$ cat config.mk
export PLATFORM = asap7
export DESIGN_NAME = scie_mac_pipe
export DESIGN_NICKNAME = d
export VERILOG_FILES = /design/src/rtl/scie_pkg.sv /design/src/rtl/scie_mac_unit.sv /design/src/rtl/scie_mac_pipe.sv
export SDC_FILE = /design/constraint.sdc
export NUM_CORES = 2
export LEC_CHECK = 0
export ABC_AREA = 0
export BUFFER_PORTS_ARGS = -buffer_cell BUFx4_ASAP7_75t_R
export CAP_MARGIN = 10
export CORE_MARGIN = 1.2
export CORE_UTILIZATION = 65
export CORNER = TC
export DETAILED_ROUTE_END_ITERATION = 6
export PLACE_DENSITY = 0.87
export SYNTH_ARGS = -nofsm -noshare
export SYNTH_HDL_FRONTEND = slang
export SYNTH_SLANG_ARGS = --single-unit
$ cat constraint.sdc
# times in ps, capacitances in fF
create_clock -name clock -period 1640 [get_ports clock]
set_input_delay 164 -clock clock [delete_from_list [all_inputs] [get_ports clock]]
set_output_delay 164 -clock clock [all_outputs]
set_load 2 [all_outputs]
$ cat src/rtl/scie_pkg.sv
// Shared decode constants, operation encoding and pipeline-stage record for the
// SCIE multiply-accumulate coprocessor.
package scie_pkg;

  localparam logic [6:0] SCIE_OPCODE    = 7'h0B;
  localparam int         SCIE_MAX_XLEN  = 64;
  localparam int         SCIE_MAX_IDX_W = 4;

  typedef enum logic [2:0] {
    OP_MAC   = 3'd0,
    OP_LOAD  = 3'd1,
    OP_READ  = 3'd2,
    OP_CLEAR = 3'd3
  } scie_op_e;

  // Sized for the widest legal configuration; modules use the low bits they need.
  typedef struct packed {
    logic                      valid;
    scie_op_e                  op;
    logic [SCIE_MAX_IDX_W-1:0] index;
    logic [SCIE_MAX_XLEN-1:0]  rs1;
    logic [SCIE_MAX_XLEN-1:0]  rs2;
    logic                      illegal;
  } scie_stage_t;

  function automatic logic scie_is_illegal(input logic [31:0] insn);
    return (insn[6:0] != SCIE_OPCODE) || (insn[14:12] > 3'd3);
  endfunction

endpackage

$ cat src/rtl/scie_mac_unit.sv
// Accumulator update datapath: MAC / LOAD / READ / CLEAR on one accumulator.
// Build option SCIE_MAC_SATURATE_EN clamps the MAC sum instead of wrapping.
module scie_mac_unit
  import scie_pkg::*;
#(
  parameter int XLEN = 32
) (
  input  scie_op_e          op,
  input  logic [XLEN-1:0]   acc_in,
  input  logic [XLEN-1:0]   rs1,
  input  logic [XLEN-1:0]   rs2,
  output logic [XLEN-1:0]   acc_out
);

`ifdef SCIE_MAC_SATURATE_EN
  localparam int PW = 2 * XLEN;
  localparam int SW = PW + 1;

  logic signed [XLEN-1:0] acc_s;
  logic signed [XLEN-1:0] rs1_s;
  logic signed [XLEN-1:0] rs2_s;
  logic signed [PW-1:0]   prod_full;
  logic signed [SW-1:0]   sum_full;
  logic        [XLEN-1:0] mac_res;

  // In range exactly when every bit above the result's sign bit matches it.
  function automatic logic [XLEN-1:0] sat_clamp(input logic signed [SW-1:0] s);
    if ((&s[SW-1:XLEN-1]) || !(|s[SW-1:XLEN-1]))
      return s[XLEN-1:0];
    else if (s[SW-1])
      return {1'b1, {(XLEN-1){1'b0}}};
    else
      return {1'b0, {(XLEN-1){1'b1}}};
  endfunction

  assign acc_s     = signed'(acc_in);
  assign rs1_s     = signed'(rs1);
  assign rs2_s     = signed'(rs2);
  assign prod_full = PW'(rs1_s) * PW'(rs2_s);
  assign sum_full  = SW'(acc_s) + SW'(prod_full);
  assign mac_res   = sat_clamp(sum_full);
`else
  logic [XLEN-1:0] mac_res;

  // Low XLEN bits of a signed product equal those of the unsigned product.
  function automatic logic [XLEN-1:0] wrap_mac(input logic [XLEN-1:0] a,
                                               input logic [XLEN-1:0] x,
                                               input logic [XLEN-1:0] y);
    logic [XLEN-1:0] p;
    p = x * y;
    return a + p;
  endfunction

  assign mac_res = wrap_mac(acc_in, rs1, rs2);
`endif

  always_comb begin
    acc_out = acc_in;
    case (op)
      OP_MAC:   acc_out = mac_res;
      OP_LOAD:  acc_out = rs1;
      OP_READ:  acc_out = acc_in;
      OP_CLEAR: acc_out = '0;
      default:  acc_out = acc_in;
    endcase
  end

endmodule

$ cat src/rtl/scie_mac_pipe.sv
// SCIE custom-0 MAC coprocessor: fixed-latency pipeline with a per-accumulator
// hazard scoreboard. Build option SCIE_MAC_SATURATE_EN selects saturating MAC.
module scie_mac_pipe
  import scie_pkg::*;
#(
  parameter int XLEN    = 32,
  parameter int NACC    = 4,
  parameter int LATENCY = 3
) (
  input  logic            clock,
  input  logic            reset,
  input  logic            io_valid,
  output logic            io_ready,
  input  logic [31:0]     io_insn,
  input  logic [XLEN-1:0] io_rs1,
  input  logic [XLEN-1:0] io_rs2,
  output logic [XLEN-1:0] io_rd,
  output logic            io_rd_valid,
  output logic            io_illegal
);

  localparam int IDX_W = (NACC > 1) ? $clog2(NACC) : 1;

  scie_stage_t     stage_q [LATENCY];
  scie_stage_t     stage_d [LATENCY];
  logic [XLEN-1:0] acc_q   [NACC];
  logic [XLEN-1:0] acc_d   [NACC];
  logic [XLEN-1:0] rd_q, rd_d;
  logic            rd_valid_q, rd_valid_d;
  logic            illegal_q, illegal_d;

  logic [IDX_W-1:0] cur_idx;
  logic [IDX_W-1:0] fin_idx;
  logic             hazard;
  logic             accept;
  logic             cur_illegal;
  logic [XLEN-1:0]  mac_out;
  logic             unused_insn_bits;

  assign unused_insn_bits = ^{io_insn[31:25], io_insn[24:15], io_insn[11:7]};

  generate
    if (NACC > 1) begin : g_idx
      assign cur_idx = io_insn[25 +: IDX_W];
    end else begin : g_idx1
      assign cur_idx = '0;
    end
  endgenerate

  assign cur_illegal = scie_is_illegal(io_insn);
  assign fin_idx     = stage_q[LATENCY-1].index[IDX_W-1:0];

  // Any legal in-flight op on the requested accumulator stalls the request.
  always_comb begin
    hazard = 1'b0;
    for (int i = 0; i < LATENCY; i++) begin
      if (stage_q[i].valid && !stage_q[i].illegal &&
          (stage_q[i].index[IDX_W-1:0] == cur_idx))
        hazard = 1'b1;
    end
  end

  assign io_ready = !hazard;
  assign accept   = io_valid && io_ready;

  // Stage 0 capture, then plain shift through the remaining stages.
  always_comb begin
    stage_d[0]         = '0;
    stage_d[0].valid   = accept;
    stage_d[0].illegal = cur_illegal;
    stage_d[0].op      = cur_illegal ? OP_READ : scie_op_e'(io_insn[14:12]);
    stage_d[0].index   = SCIE_MAX_IDX_W'(cur_idx);
    stage_d[0].rs1     = SCIE_MAX_XLEN'(io_rs1);
    stage_d[0].rs2     = SCIE_MAX_XLEN'(io_rs2);
    for (int i = 1; i < LATENCY; i++)
      stage_d[i] = stage_q[i-1];
  end

  scie_mac_unit #(
    .XLEN (XLEN)
  ) u_mac (
    .op      (stage_q[LATENCY-1].op),
    .acc_in  (acc_q[fin_idx]),
    .rs1     (stage_q[LATENCY-1].rs1[XLEN-1:0]),
    .rs2     (stage_q[LATENCY-1].rs2[XLEN-1:0]),
    .acc_out (mac_out)
  );

  // Final stage: accumulator write-back and registered result.
  always_comb begin
    for (int a = 0; a < NACC; a++)
      acc_d[a] = acc_q[a];
    rd_d       = '0;
    rd_valid_d = stage_q[LATENCY-1].valid;
    illegal_d  = stage_q[LATENCY-1].valid && stage_q[LATENCY-1].illegal;
    if (stage_q[LATENCY-1].valid && !stage_q[LATENCY-1].illegal) begin
      acc_d[fin_idx] = mac_out;
      rd_d           = mac_out;
    end
  end

  always_ff @(posedge clock or negedge reset) begin
    if (!reset) begin
      for (int i = 0; i < LATENCY; i++)
        stage_q[i] <= '0;
      for (int a = 0; a < NACC; a++)
        acc_q[a] <= '0;
      rd_q       <= '0;
      rd_valid_q <= 1'b0;
      illegal_q  <= 1'b0;
    end else begin
      for (int i = 0; i < LATENCY; i++)
        stage_q[i] <= stage_d[i];
      for (int a = 0; a < NACC; a++)
        acc_q[a] <= acc_d[a];
      rd_q       <= rd_d;
      rd_valid_q <= rd_valid_d;
      illegal_q  <= illegal_d;
    end
  end

  assign io_rd       = rd_q;
  assign io_rd_valid = rd_valid_q;
  assign io_illegal  = illegal_q;

endmodule
==> summary.md <==
| Metric | Value |
|---|---|
| Post-cts gate resize count | 0 |
| Die Ht | 28.6 um |
| Syn avg cell area | 0.128 um^2 |
| Unique masters post-synth | 34 |
| Data required, critical path | around 1700 ps |
| First-pass detailed-route iteration total | 4 |
| M4 wire length | around 1300 um |
| Buffers on Ports | 113 |
| Clk buf depth | 3 |
| Final instance area | 479 um^2 |
| Synth top area share | 31.7% |
| Critical path launch point type | flop |
| CP max stage cell | FAx1 |
| Most common cell on crit path | FAx1 |
| Vias in the first global route | roughly 27000 |
| Remaining antenna violation count | 0 |
| First-pass GRT wire length | 13700 um |
| Critical setup path kind | reg -> reg |
| Post-Syn Area | 445 um^2 |
| Worst skew pair latency | 95 ps |
| GR Util M4 | under 10% |
| Vias per cell | 6.77 |
| Xor/xnor share of the synthesized area | between 8 and 9% |
| Reg clk slew, reported paths | 21 ps |
| Antenna Cells | 0 |
| Fin nets | 4375 |
| CP top delay family | adder cells |
| CP Max Fanout | 36 |
| Synth Warn # | 1 |
| Mapped Cells | 3470 |
| Fin crit period | 1230 ps |
| TritonCTS sink count | 372 |
| Share of cells above drive strength 1 | 21.4% |
| Root buf cell | BUFx8 |
| Least-Margin Pin Slew | roughly 310 ps |
| DR vias | about 28000 |
| Wire length on M2 | 2320 um |
| Chip width | around 29 um |
| Area contributors post-synth | DFFASRHQNx1 (32%), FAx1 (20%), NOR2x1 (11%) |
| M3 wire length | approximately 4600 um |
| Max-cap violations | 0 |
| Synth-to-layout area growth | 7.72% |
| Die footprint | 815 um^2 |
| WP data arrival | 1304 ps |
| Routing usage on M3 | about 28% |
| Setup TNS | 0 ps |
| Drt initial violations | slightly above 800 |
| Type of the worst min-delay path | reg -> reg |
| Most Crowded Layer GR | M2 |
| H-tree levels | 1 |
| Max-slew violations | 0 |
| Cell taking the most area after synthesis | DFFASRHQNx1 |
| Outcome | finished, final reports clean |
| WL per Instance | about 2 um |
| Total grt overflow | 0 |
| Post-DP HPWL | approximately 6200 um |
| Slew headroom | 3.77% |
| Number of buffers created by CTS | 20 |
| Post-synthesis adder-cell area fraction | 20.7% |
| Gpl congestion | 0.601 |
| FMAX | 0.813 GHz |
| I/O Pins | 134 |
| Post-synthesis compound-gate area fraction | 8.11% |
| CTS tree | done |
| GRT Util Overall | 12.7% |
| Critical path endpoint category | flop |
| Commonest non-fill, non-tap cell in the layout | INVx1 |
| Initial core utilization | 65.8% |
| Worst path bufs/invs | 7 |
| Setup bufs post-CTS | 0 |
| Hold_buf cts | 0 |
| Final WL | 8370 um |
| Clock skew | between 10 and 15 ps |
| Largest family of logic cells by synthesized area | adder cells |
| Worst path max stage delay | 113 ps |
| Register area share after synthesis | around a third |
| Commonest cells after routing, fill and taps aside | INVx1 (928), NOR2x1 (549), FAx1 (429) |
| # DRC | 0 |
| Fill cells | 3227 |
| Core area | 676 um^2 |
| RSZ-0062 raised after global routing | no |
| M2 Use GR | 28.3% |
| Maximum number of pins on one net before global-route repair | 149 |
| Most used DFF post-synth | DFFASRHQNx1 |
| Ys async rst share | 100% |
| Cell Area, Placed | 471 um^2 |
| Final Hold Vio Count | 0 |
| #FFs+latches synth | between 300 and 400 |
| FP Rows | 96 |
| Number of setup violations in the final report | 0 |
| Final period util | 75.0% |
| Post-synthesis simple-gate area fraction | 19.3% |
cell usage after synthesis, drive strengths merged (8+ instances only):
master and count:
INV 928, NOR2 549, FA 429, DFFASRHQN 372, NAND2 196, BUF 176, OA21 159, XNOR2 153
OR2 100, AND2 74, XOR2 70, OA211 45, AO21 44, MAJ 34, OAI21 29, OR3 25
OR4 19, AO221 16, AND3 12, AO22 10, OAI22 8
final timing paths:
check	depth (start not counted)	to	from	slack, ps
worst max-delay path	31	acc_q[58]	fin_idx[1]	410
worst min-delay path	1	stage_d[28]	stage_d[165]	41
worst max register to register	31	acc_q[58]	fin_idx[1]	410
min in group asynchronous	1	acc_q[89]	reset	66
worst min register to register	1	stage_d[28]	stage_d[165]	41
max in group asynchronous	2	stage_d[160]	reset	1310
per-stage QoR:
stage | util (%) | setup WS [ps] | instances | hold slack, ps
finish | 70.9 | 410 | 4102 | 41.2
global route | 70.9 | 370 | 4102 | 42.1
CTS | 70.9 | 416 | 4102 | 41.4
detailed placement | 69.6 | 421 | 4066 | 46.9
global placement | 69.6 | 430 | 4066 | 46.6
floorplan | - | 521 | 3841 | 46.6
worst reg2reg max path: cells and delay by family (launching register included):
family | cells | stage delay, ps
buf+inv | 7 | 196
compound gates | 9 | 313
simple gates | 5 | 169
fa+ha+maj | 9 | 446
xor+xnor | 1 | 29
flops | 1 | 56
state kept, by name, summed over array words and instances, names as in the netlist:
name         flops
stage_d        140
acc_q          128
stage_q         67
io_rd           32
fin_idx          2
io_illegal       1
io_rd_valid      1
rd_valid_d       1
layer usage:
metal / up-vias / part of all wire [%]
M7: - / 0
M6: 0 / 0.12
M5: 7 / 2.5
M4: 195 / 15
M3: 2322 / 54
M2: 15800 / 28
M1: 9396 / -
layout make-up:
type                       instances  area [um^2]  area share (%)
tap                              241         7.03            1.47
sequential                       372          141            29.4
clock inverter                     9         1.24           0.259
inverter                         928         40.6            8.47
tie                              372         16.3            3.40
timing repair buffer             160         16.0            3.34
multi-input combinational       1993          250            52.1
clock buffer                      27         7.10            1.48
logic make-up after synthesis:
group / after synthesis
AOI/OAI and AO/OA: 330
xor gates and xnor gates: 223
adders and majority gates: 463
buffers and inverters: 1104
DFF: 372
other: 1
and+or+nand+nor: 977
Power is not shown: default switching activity piles up to over one toggle a cycle in this logic, so the estimate is an artifact.
